**config.mk**
```make
export PLATFORM = asap7
export DESIGN_NAME = ask_modulator
export DESIGN_NICKNAME = d
export VERILOG_FILES = /design/src/rtl/ask_modulator.sv
export SDC_FILE = /design/constraint.sdc
export NUM_CORES = 1
export LEC_CHECK = 0
export BUFFER_PORTS_ARGS = -buffer_cell BUFx4_ASAP7_75t_R
export CAP_MARGIN = 20
export CORE_ASPECT_RATIO = 1.4
export CORE_MARGIN = 2.5
export CORE_UTILIZATION = 55
export CORNER = WC
export CTS_CLUSTER_SIZE = 28
export DETAILED_ROUTE_END_ITERATION = 8
export GPL_TIMING_DRIVEN = 0
export PLACE_DENSITY_LB_ADDON = 0.15
export SETUP_SLACK_MARGIN = 50.0
export SLEW_MARGIN = 20
export SYNTH_ARGS = -nofsm -noshare
export SYNTH_HDL_FRONTEND = slang
export SYNTH_SLANG_ARGS = --single-unit
```
**constraint.sdc**
```tcl
# times in ps, capacitances in fF
create_clock -name clk -period 560 [get_ports clk]
set_input_delay 84 -clock clk [delete_from_list [all_inputs] [get_ports clk]]
set_output_delay 84 -clock clk [all_outputs]
set_load 3 [all_outputs]
```
**src/rtl/ask_modulator.sv**
```systemverilog
// ask_modulator: byte-serial amplitude-shift-keyed carrier generator.
// A byte is accepted in IDLE and sent MSB first. Each bit is held for
// BIT_DIV clocks as a square carrier whose amplitude selects the bit value.
// A BIT_DIV-clock silent GAP follows, then the block returns to IDLE.
// Optional feature macro: ASK_PREAMBLE_EN. When it is defined, the byte
// 8'hAA is sent in the PRE state ahead of every data byte.
//
// Handshake: data_in is taken on a rising edge where data_valid and
// data_ready are both 1. data_ready is 1 only in IDLE. When data_valid is
// high at any other time, the input is ignored and nothing is queued.

module ask_modulator #(
    parameter int                    IO_width     = 14,
    parameter int                    BIT_DIV      = 1000,
    parameter logic [15:0]           CARRIER_STEP = 16'd4096,
    parameter logic [IO_width-1:0]   AMP_HIGH     = 14'd5500,
    parameter logic [IO_width-1:0]   AMP_LOW      = 14'd100
) (
    input  logic                       clk,
    input  logic                       rst_n,
    input  logic [7:0]                 data_in,
    input  logic                       data_valid,
    output logic                       data_ready,
    output logic                       busy,
    output logic signed [IO_width-1:0] ASK_out,
    output logic signed [IO_width-1:0] env_out,
    output logic [1:0]                 state_dbg_o
);

    localparam int CNT_W = (BIT_DIV > 2) ? $clog2(BIT_DIV) : 1;
    localparam logic [CNT_W-1:0] CNT_LAST = CNT_W'(BIT_DIV - 1);

    typedef enum logic [1:0] {
        IDLE = 2'd0,
        DATA = 2'd1,
        GAP  = 2'd2
`ifdef ASK_PREAMBLE_EN
        ,
        PRE  = 2'd3
`endif
    } state_t;

    state_t                state_q, state_d;
    logic [CNT_W-1:0]      cnt_q, cnt_d;
    logic [2:0]            bit_q, bit_d;
    logic [7:0]            shift_q, shift_d;
    logic [15:0]           phase_q, phase_d;
    logic [IO_width-1:0]   ask_q, ask_d;
    logic [IO_width-1:0]   env_q, env_d;
`ifdef ASK_PREAMBLE_EN
    logic [7:0]            data_q, data_d;
`endif

    logic [IO_width-1:0]   amp;
    logic                  sym_end;

    assign amp     = shift_q[7] ? AMP_HIGH : AMP_LOW;
    assign sym_end = (cnt_q == CNT_LAST);

    assign data_ready  = (state_q == IDLE);
    assign busy        = (state_q != IDLE);
    assign ASK_out     = ask_q;
    assign env_out     = env_q;
    assign state_dbg_o = state_q;

    // Next-state, counters, shift register, phase and the next output sample.
    always_comb begin
        state_d = state_q;
        cnt_d   = cnt_q;
        bit_d   = bit_q;
        shift_d = shift_q;
        phase_d = phase_q;
        ask_d   = '0;
        env_d   = '0;
`ifdef ASK_PREAMBLE_EN
        data_d  = data_q;
`endif
        case (state_q)
            IDLE: begin
                if (data_valid) begin
                    cnt_d   = '0;
                    bit_d   = 3'd0;
                    phase_d = 16'd0;
`ifdef ASK_PREAMBLE_EN
                    // The data byte waits in data_q while the preamble shifts out.
                    shift_d = 8'hAA;
                    data_d  = data_in;
                    state_d = PRE;
`else
                    shift_d = data_in;
                    state_d = DATA;
`endif
                end
            end
`ifdef ASK_PREAMBLE_EN
            PRE: begin
                ask_d   = phase_q[15] ? -amp : amp;
                env_d   = amp;
                phase_d = phase_q + CARRIER_STEP;
                cnt_d   = cnt_q + CNT_W'(1);
                if (sym_end) begin
                    cnt_d = '0;
                    if (bit_q == 3'd7) begin
                        // The phase keeps running into DATA. Only the bit source changes.
                        bit_d   = 3'd0;
                        shift_d = data_q;
                        state_d = DATA;
                    end else begin
                        bit_d   = bit_q + 3'd1;
                        shift_d = {shift_q[6:0], 1'b0};
                    end
                end
            end
`endif
            DATA: begin
                ask_d   = phase_q[15] ? -amp : amp;
                env_d   = amp;
                phase_d = phase_q + CARRIER_STEP;
                cnt_d   = cnt_q + CNT_W'(1);
                if (sym_end) begin
                    cnt_d   = '0;
                    shift_d = {shift_q[6:0], 1'b0};
                    if (bit_q == 3'd7) begin
                        bit_d   = 3'd0;
                        state_d = GAP;
                    end else begin
                        bit_d = bit_q + 3'd1;
                    end
                end
            end
            GAP: begin
                cnt_d = cnt_q + CNT_W'(1);
                if (sym_end) begin
                    cnt_d   = '0;
                    state_d = IDLE;
                end
            end
            default: state_d = IDLE;
        endcase
    end

    // State and datapath registers with synchronous active-low reset.
    always_ff @(posedge clk) begin
        if (!rst_n) begin
            state_q <= IDLE;
            cnt_q   <= '0;
            bit_q   <= 3'd0;
            shift_q <= 8'd0;
            phase_q <= 16'd0;
            ask_q   <= '0;
            env_q   <= '0;
`ifdef ASK_PREAMBLE_EN
            data_q  <= 8'd0;
`endif
        end else begin
            state_q <= state_d;
            cnt_q   <= cnt_d;
            bit_q   <= bit_d;
            shift_q <= shift_d;
            phase_q <= phase_d;
            ask_q   <= ask_d;
            env_q   <= env_d;
`ifdef ASK_PREAMBLE_EN
            data_q  <= data_d;
`endif
        end
    end

endmodule
```
# After elaboration in Yosys (flattened, before gate mapping)

Index checks and enable logic that the tools add are counted.

Register bits after elaboration: 67
Output and inout port bits: 32

$add $sub $neg: 4
Equal/unequal tests: 8
Multiplexer cells: 19
Reductions and logical operators: 10

Operators by type and width:

| kind                                                                   | count |
|---|---|
| 16-bit one-hot mux with 2 select lines                                 | 1 |
| 10-bit two-way mux                                                     | 2 |
| 10-bit one-hot mux with 2 select lines                                 | 1 |
| 16-bit by 13-bit adder with 16-bit output (second input constant)      | 1 |
| 16-bit two-way mux                                                     | 1 |
| 8-bit two-way mux                                                      | 2 |
| 8-bit one-hot mux with 2 select lines                                  | 1 |
| 14-bit two-way mux                                                     | 1 |
| 13-bit negator with 14-bit output                                      | 1 |
| 13-bit two-way mux                                                     | 1 |
| 10-bit by 1-bit adder with 10-bit output (second input constant)       | 1 |
| 10-bit equality test (second input constant)                           | 1 |
| 3-bit two-way mux                                                      | 3 |
| 2-bit two-way mux                                                      | 4 |
| 2-bit inequality test (second input constant)                          | 4 |
| 2-bit one-hot mux with 3 select lines                                  | 1 |
| 3-bit one-hot mux with 2 select lines                                  | 1 |
| 2-bit AND reduction                                                    | 3 |
| 2-bit nonzero test                                                     | 3 |
| 4-bit AND reduction                                                    | 1 |
| 3-bit by 1-bit adder with 3-bit output (second input constant)         | 1 |
| 3-bit equality test (second input constant)                            | 1 |
| 3-bit AND reduction                                                    | 1 |
| 2-bit by 1-bit equality test with 1-bit output (second input constant) | 1 |
| other kinds (3)                                                        | 3 |

# Logic depth before layout (Yosys ltp)

Gate-level depths: netlist (run 1).

Depth in word-level cells: 4
Gate-level depth with buffers: 9
Mapped depth without buffers: 5

# Worst setup path before layout (run 1)

OpenSTA, ideal clock, no wires.

Path kind: reg-to-reg
From: reg cnt_q[1]
To: reg shift_q[6]
Arrival: 392.3 ps
Data required time: 532.7 ps
Setup slack: 140.4 ps
Stages on the path, launching flop included: 9
Path buffers: 3
Period minus slack after synthesis: 419.6 ps
Path through: DFFHQNx1 > OR2x2 > OR4x1 > OA21x2 > BUFx6f > BUFx6f > NAND2x1 > OA211x2 > BUFx3

Word-level cells in the longest chain between the ends: 3

Ends and longest elaborated chain:

| element                         | line | RTL |
|---|---|---|
| start: declaration              | 44   | `logic [CNT_W-1:0] cnt_q, cnt_d;` |
| start signal: assignment        | 157  | `cnt_q <= cnt_d;` |
| 10-bit equality test            | 58   | `assign sym_end = (cnt_q == CNT_LAST);` |
| 2-bit inequality test (no line) | n/a  |  |
| 3-bit AND reduction (no line)   | n/a  |  |
| end signal: assignment          | 159  | `shift_q <= shift_d;` |
| end: declaration                | 46   | `logic [7:0] shift_q, shift_d;` |

Every way passes these cells.
A chain may end at the register's enable or synchronous reset.

# Final worst setup path (run 1)

Same ends and word-level chain as after synthesis.

==> reports/qor.yml, run 1 <==
drtPass1Iterations: 4
vdd_drop_max_mv: 2.10
layout_common_cells: "BUFx2 (34), BUFx4 (34), DFFHQNx1 (33), NAND2x1 (20), INVx1 (18)"
finalCriticalPeriod_ps: 451
synth_ff_type: "DFFHQNx1"
yosysTopAreaCell: "DFFHQNx1"
pre_cts_ws_ps: 120
rrSetupSlack_ps: 109
synth_top_area_share_pct: 35.9
cts_buffer_depth: 2
cp-start-kind: "register"
finalNonFillerCells: 326
path_cells: "OR2x2 > OR4x1 > OA21x2 > BUFx6f > BUFx6f > NAND2x1 > OA211x2 > BUFx3"
worst-path-max-fanout: 10
nNetsFinal: 278
p_per_area_mw_per_mm2: 3550
fmax_ghz: 2.22
syn2layout_area_growth_pct: 23.4
ys_ff_latch: 33
register_area_sq_um: 9.62
vias: 1853
synth_warnings: 1
io_buffers: 34
diodes: 0
cts_tree: "done"
setup_tns_ps: 0
final_util_pct: 72.4
place_area_sq_um: 32.3
grt_overflow: 0
critPathKind: "register to register"
multi_input_comb_area_sq_um: 12.9
drive_above_1_share_pct: 48.5
first_global_vias: 1716
fillerInstances: 273
grt_max_degree: 11
die_h_um: 13.3
hold_path_depth: 3
clock_skew_ps: 8.78
reg2regPathDepth: 8
avgRoutedWirePerCell_um: 1.54
synth.yosys.seq_area_share_pct: 35.9
crit_top_cell: "BUFx6f"
die_area_sq_um: 144
globalplace.congestion: 0.511
syn-cell-area_sq_um: 26.8
cp-end-kind: "register"
layout_setup_ws_ps: 109
status: "finished clean"
hold_path.startpoint: "data_valid"
holdWs_ps: 62.2
hold_viol: 0
grt_usage_pct: 4.34
timing.rr.start: "cnt_q[1]"
final.period_utilization_pct: 80.6
synthTopCellsByArea: "DFFHQNx1 (36%), BUFx2 (7.9%), NAND2x1 (6.5%)"
avgSynthCellArea_sq_um: 0.122
start_util_pct: 58.7
post_drt_via_cell_ratio: 5.68
grt_pass1_wl_um: 821
maxCapViolations: 0
place_inst: 318
num_rows: 29
async_flop_share_pct: 0
syn_inst: 219
dieWidth_um: 10.9
place_hpwl_um: 412
io_pins: 43
fin_area_sq_um: 33.1
rsz0062_at_grt: "false"
clkSinkCount: 33
worstPathArrival_ps: 510
drt_iter0_drc: 49
synth_cell_types: 31
cts_resized: 0
setup_viol: 0
max_stage_delay_ps: 114
path_clk_slew_ps: 50
hold_buffers: 0
clockRootBuffer: "BUFx2"
power_leakage_nw: 489
min_to: "phase_q[14]"
cts_setup_buffers: 0
totalWireLength_um: 502
report.power.total_uw: 117
drc: 0
min_path_type: "input pin to register"
core-area_sq_um: 45.7
worst_pin_slew_ps: 90.5
rr_endpoint: "shift_q[6]"
clock_latency_ps: 78
slew_violations: 0
critPathRequiredTime_ps: 619
relSlewSlack_pct: 71.7
cp_slowest_cell: "DFFHQNx1"
h-tree-depth: 2
cts_made_buffers: 5
ant_nets: 0
[critical path: cells and delay by family, from the launching register on]
family / cells / cell delay (ps)
AND/OR/NAND/NOR: 3 / 144
flip-flops: 1 / 114
buffers and inverters: 3 / 90
AO/OA/AOI/OAI: 2 / 82
[report_power, final]
group / switching (mW) / leakage, nW / internal (mW)
logic: 0.0103 / 389 / 0.0116
clock network: 0.0181 / 12.7 / 0.0180
registers: 0.00185 / 86.6 / 0.0569
total: 0.0303 / 489 / 0.0865
[cells by family (layout without fill, tap and decap cells)]
group | Yosys count | in the layout | share of synthesized area [%]
other | 1 | 8 | 0.163
AND/OR/NAND/NOR | 75 | 75 | 27.1
AO/OA/AOI/OAI | 44 | 44 | 17.5
buffers and inverters | 60 | 102 | 15.7
XOR/XNOR | 6 | 6 | 3.59
flip-flops | 33 | 33 | 35.9
[how the worst max path moves through the flow]
stage	startpoint	slack (ps)	cells after the start	endpoint
3_5_place_dp	cnt_q[1]	120	8	shift_q[6]
3_3_place_gp	cnt_q[1]	123	8	shift_q[5]
2_1_floorplan	cnt_q[1]	140	8	shift_q[6]
4_1_cts	cnt_q[1]	111	8	shift_q[6]
6_report	cnt_q[1]	109	8	shift_q[6]
5_1_grt	cnt_q[1]	96	8	shift_q[5]
[sequential cells by signal (all words and copies together), names as in the netlist]
register     flops
ASK_out          4
bit_q            3
cnt_q           10
env_out          2
phase_q          4
shift_q          8
state_dbg_o      2
[routing by layer]
layer / vias to the layer above / routed length [um] / track usage (%)
M1: 790 / - / -
M2: 958 / 196 / 8.64
M3: 84 / 234 / 8.19
M4: 21 / 57 / 3.06
M5: 0 / 13 / 1.30
M6: 0 / 0 / 0
M7: - / 0 / 0
[cell type report]
cell class	instances	area share, %
inverter	20	2.73
timing repair buffer	34	10.5
tap	58	5.12
sequential	33	29.1
buffer	40	10.0
clock buffer	8	2.43
tie	8	1.06
multi-input combinational	125	39.0
[cells in the mapped netlist, drive strengths merged, types with 4 or more instances]
cell type and number:
AND3 8, AO21 14, DFFHQN 33, XOR2 4, OA211 12, OR3 4, NAND2 21, OA21 6
OAI21 5, BUF 40, OR4 7, NOR2 11, AND2 16, INV 20
No activity file was read; power rests on OpenSTA's default activity.
==> inputs of run 2 (changes only) <==
--- a/config.mk
+++ b/config.mk
@@ -5,11 +5,12 @@
 export SDC_FILE = /design/constraint.sdc
 export NUM_CORES = 1
 export LEC_CHECK = 0
+export ABC_AREA = 1
 export BUFFER_PORTS_ARGS = -buffer_cell BUFx4_ASAP7_75t_R
 export CAP_MARGIN = 20
 export CORE_ASPECT_RATIO = 1.4
 export CORE_MARGIN = 2.5
-export CORE_UTILIZATION = 55
+export CORE_UTILIZATION = 51
 export CORNER = WC
 export CTS_CLUSTER_SIZE = 28
 export DETAILED_ROUTE_END_ITERATION = 8
==> constraint.sdc (replaced) <==
# times in ps, capacitances in fF
create_clock -name clk -period 380 [get_ports clk]
set_input_delay 57 -clock clk [delete_from_list [all_inputs] [get_ports clk]]
set_output_delay 57 -clock clk [all_outputs]
set_load 3 [all_outputs]
==> reports/qor.yml, run 2 <==
status: "finished clean"
pwr-share-comb_pct: 28.7  # +9.7 points
syn_inst: 257  # +17%
drt_iter0_drc: 22  # -55%
ys_ff_latch: 33  # unchanged
clockRootBuffer: "BUFx2"
place_hpwl_um: 466  # +13%
pre_cts_ws_ps: 7.90  # -112 ps
place_area_sq_um: 37.1  # +15%
cp_slowest_cell: "DFFHQNx1"
synth_ff_type: "DFFHQNx1"
io_buffers: 33  # -2.9%
cts_made_buffers: 5  # unchanged
cts_buffer_depth: 2  # unchanged
vias: 2226  # +20%
critPathBufInv: 4  # +1
clockPowerShare_pct: 24.6  # -6.2 points
critPathLaunch: "state_dbg_o[0]"
finalCriticalPeriod_ps: 351  # -100 ps
avgRoutedWirePerCell_um: 1.52  # -1.2%
fin_area_sq_um: 41.9  # +27%
globalplace.congestion: 0.497  # -2.7%
largest-register: "cnt_q"
reg.largest.list: "cnt_q: 10 flops, shift_q: 8 flops"
grt_max_degree: 11  # unchanged
rsz0062_at_grt: "true"
layout_commonest_cell: "BUFx2"
vdd_drop_max_mv: 1.34  # -36%
cts_tree: "done"
max_stage_delay_ps: 89  # -25 ps
drtPass1Iterations: 2  # -2
clkSinkCount: 33  # unchanged
seqPwrFrac_pct: 46.7  # -3.5 points
synthTopCellsByArea: "DFFHQNx1 (31%), NAND3x1 (8.7%), NOR2x1 (8.6%)"
dieWidth_um: 11.6  # +6.8%
switchingPower_uw: 57.1  # +88%
timing.rr.start: "state_dbg_o[0]"
min_path_type: "input pin to register"
cpLargestDelayFamily: "buffers and inverters"
p_per_area_mw_per_mm2: 4400  # +24%
core-area_sq_um: 58.7  # +29%
drc: 0  # unchanged
cp-start-kind: "register"
hold_path_depth: 2  # -1
totalWireLength_um: 625  # +25%
synthTopCellsByCount: "INVx1 (36), DFFHQNx1 (33), NOR2x1 (31)"
p_sw_share_pct: 30.9  # +5.1 points
path_clk_slew_ps: 54  # +4 ps
hold_viol: 0  # unchanged
nNetsFinal: 355  # +28%
maxCapViolations: 0  # unchanged
holdWs_ps: 12.6  # -49.7 ps
io_pins: 43  # unchanged
start_util_pct: 53.6  # -5.0 points
p_int_uw: 127  # +47%
cp-end-kind: "register"
synth_warnings: 1  # unchanged
grt_overflow: 0  # unchanged
grt_usage_pct: 4.60  # +0.27 points
async_flop_share_pct: 0  # unchanged
hold_buffers: 0  # unchanged
crit_cells: 8  # unchanged
synth.yosys.seq_area_share_pct: 30.6  # -5.3 points
worst_pin_slew_ps: 137  # +46.6 ps
h-tree-depth: 2  # unchanged
syn-cell-area_sq_um: 31.5  # +17%
worst-path-max-fanout: 6  # -4
die_h_um: 14.3  # +7.8%
fmax_ghz: 2.85  # +29%
setup_viol: 0  # unchanged
setup_tns_ps: 0  # unchanged
synth_cell_types: 31  # unchanged
report.power.total_uw: 185  # +57%
worstPathArrival_ps: 404  # -106 ps
num_rows: 33  # +14%
critPathKind: "register to register"
clock_skew_ps: 8.86  # +0.0820 ps
syn2layout_area_growth_pct: 33.3
post_drt_via_cell_ratio: 5.42  # -4.7%
layout_setup_ws_ps: 29.1  # -79.7 ps
yosysMostFrequentCell: "INVx1"
relSlewSlack_pct: 57.1  # -15 points
layout_common_cells: "BUFx2 (50), DFFHQNx1 (33), NOR2x1 (30), INVx1 (29), BUFx4 (29)"
clock_latency_ps: 78  # about the same
avgSynthCellArea_sq_um: 0.122  # +0.11%
reg2regPathDepth: 8  # unchanged
slew_violations: 0  # unchanged
path_cells: "BUFx12 > INVx11 > NAND2x2 > BUFx12f > BUFx12f > AO21x1 > AO21x1 > AOI21x1"
hold_path.startpoint: "rst_n"
die_area_sq_um: 166  # +15%
drive_above_1_share_pct: 44.3  # -4.2 points
power_leakage_nw: 606  # +24%
synth_top_area_share_pct: 30.6  # -5.3 points
first_global_vias: 2123  # +24%
final.period_utilization_pct: 92.3  # +12 points
grt_pass1_wl_um: 1010  # +23%
critPathRequiredTime_ps: 433  # -185 ps
diodes: 0  # unchanged
largest_reg_flops: 10  # unchanged
ant_nets: 0  # unchanged
yosysTopAreaCell: "DFFHQNx1"
## run 2: changes by cell type in the layout (fill, tap and decap cells not counted), sizes merged, moves of 11 or more
cell,delta
BUF,+30
NOR2,+23
INV,+22
AOI21,+17
NAND3,+17
OA211,-11
OAI21,+11
## run 2: worst register-to-register path: stages (launching register included)
cell and delay, ps:
DFFHQNx1 89, BUFx12 51, INVx11 12, NAND2x2 17, BUFx12f 34, BUFx12f 30
AO21x1 32, AO21x1 40, AOI21x1 22
## run 2: what timing repair did
action,CTS,global route
gates cloned,2,1
hold endpoints to repair,0,0
setup endpoints to repair,26,44
resized for setup,16,25
pin swaps,15,16
setup buffers,25,12
## run 2: kinds of logic (layout without fill, tap and decap cells)
kind of cell	after synthesis	in the layout	synth area share, %
buffers and inverters	73	154	16.3
xor gates and xnor gates	2	2	1.02
other	1	8	0.139
AOI/OAI and AO/OA	58	58	20.6
and+or+nand+nor	90	90	31.4
DFF	33	33	30.6
## run 2: power groups by stage
stage	sequential, mW	combinational, mW	clock (mW)
finish	0.0863	0.0529	0.0454
global route	0.0864	0.0553	0.0492
floorplan	0.0897	0.0357	0
global placement	0.0899	0.0438	0
detailed placement	0.0899	0.0439	0
CTS	0.0862	0.0498	0.0461
## run 2: metrics by stage
stage               instances  util, %
floorplan                 264        -
global route              411     71.5
finish                    411     71.5
CTS                       398     68.7
global placement          363     63.2
detailed placement        363     63.2
## run 2: path summary, 6_finish.rpt
kind	to	slack, ps
setup / recovery	phase_q[14]	29
hold / removal	cnt_q[2]	13
hold reg to reg	shift_q[0]	79
setup reg to reg	phase_q[14]	29
## run 2: layer usage
layer	GRT usage [%]	vias up	wire, um
M2	9.21	1160	233
M3	9.65	82	322
M5	1.72	0	29
M1	-	954	-
M7	0	-	0
M4	1.63	30	39
M6	0	0	0
## run 2: area by class of cell
type,count,area (sq um)
Inverter,41,2.25
Clock inverter,1,0.0729
Buffer,32,3.15
Fill cell,338,16.8
Sequential cell,33,9.62
Timing Repair Buffer,73,7.19
Clock buffer,7,0.554
Tie cell,8,0.350
Multi-Input combinational cell,150,16.8
Tap cell,66,1.92
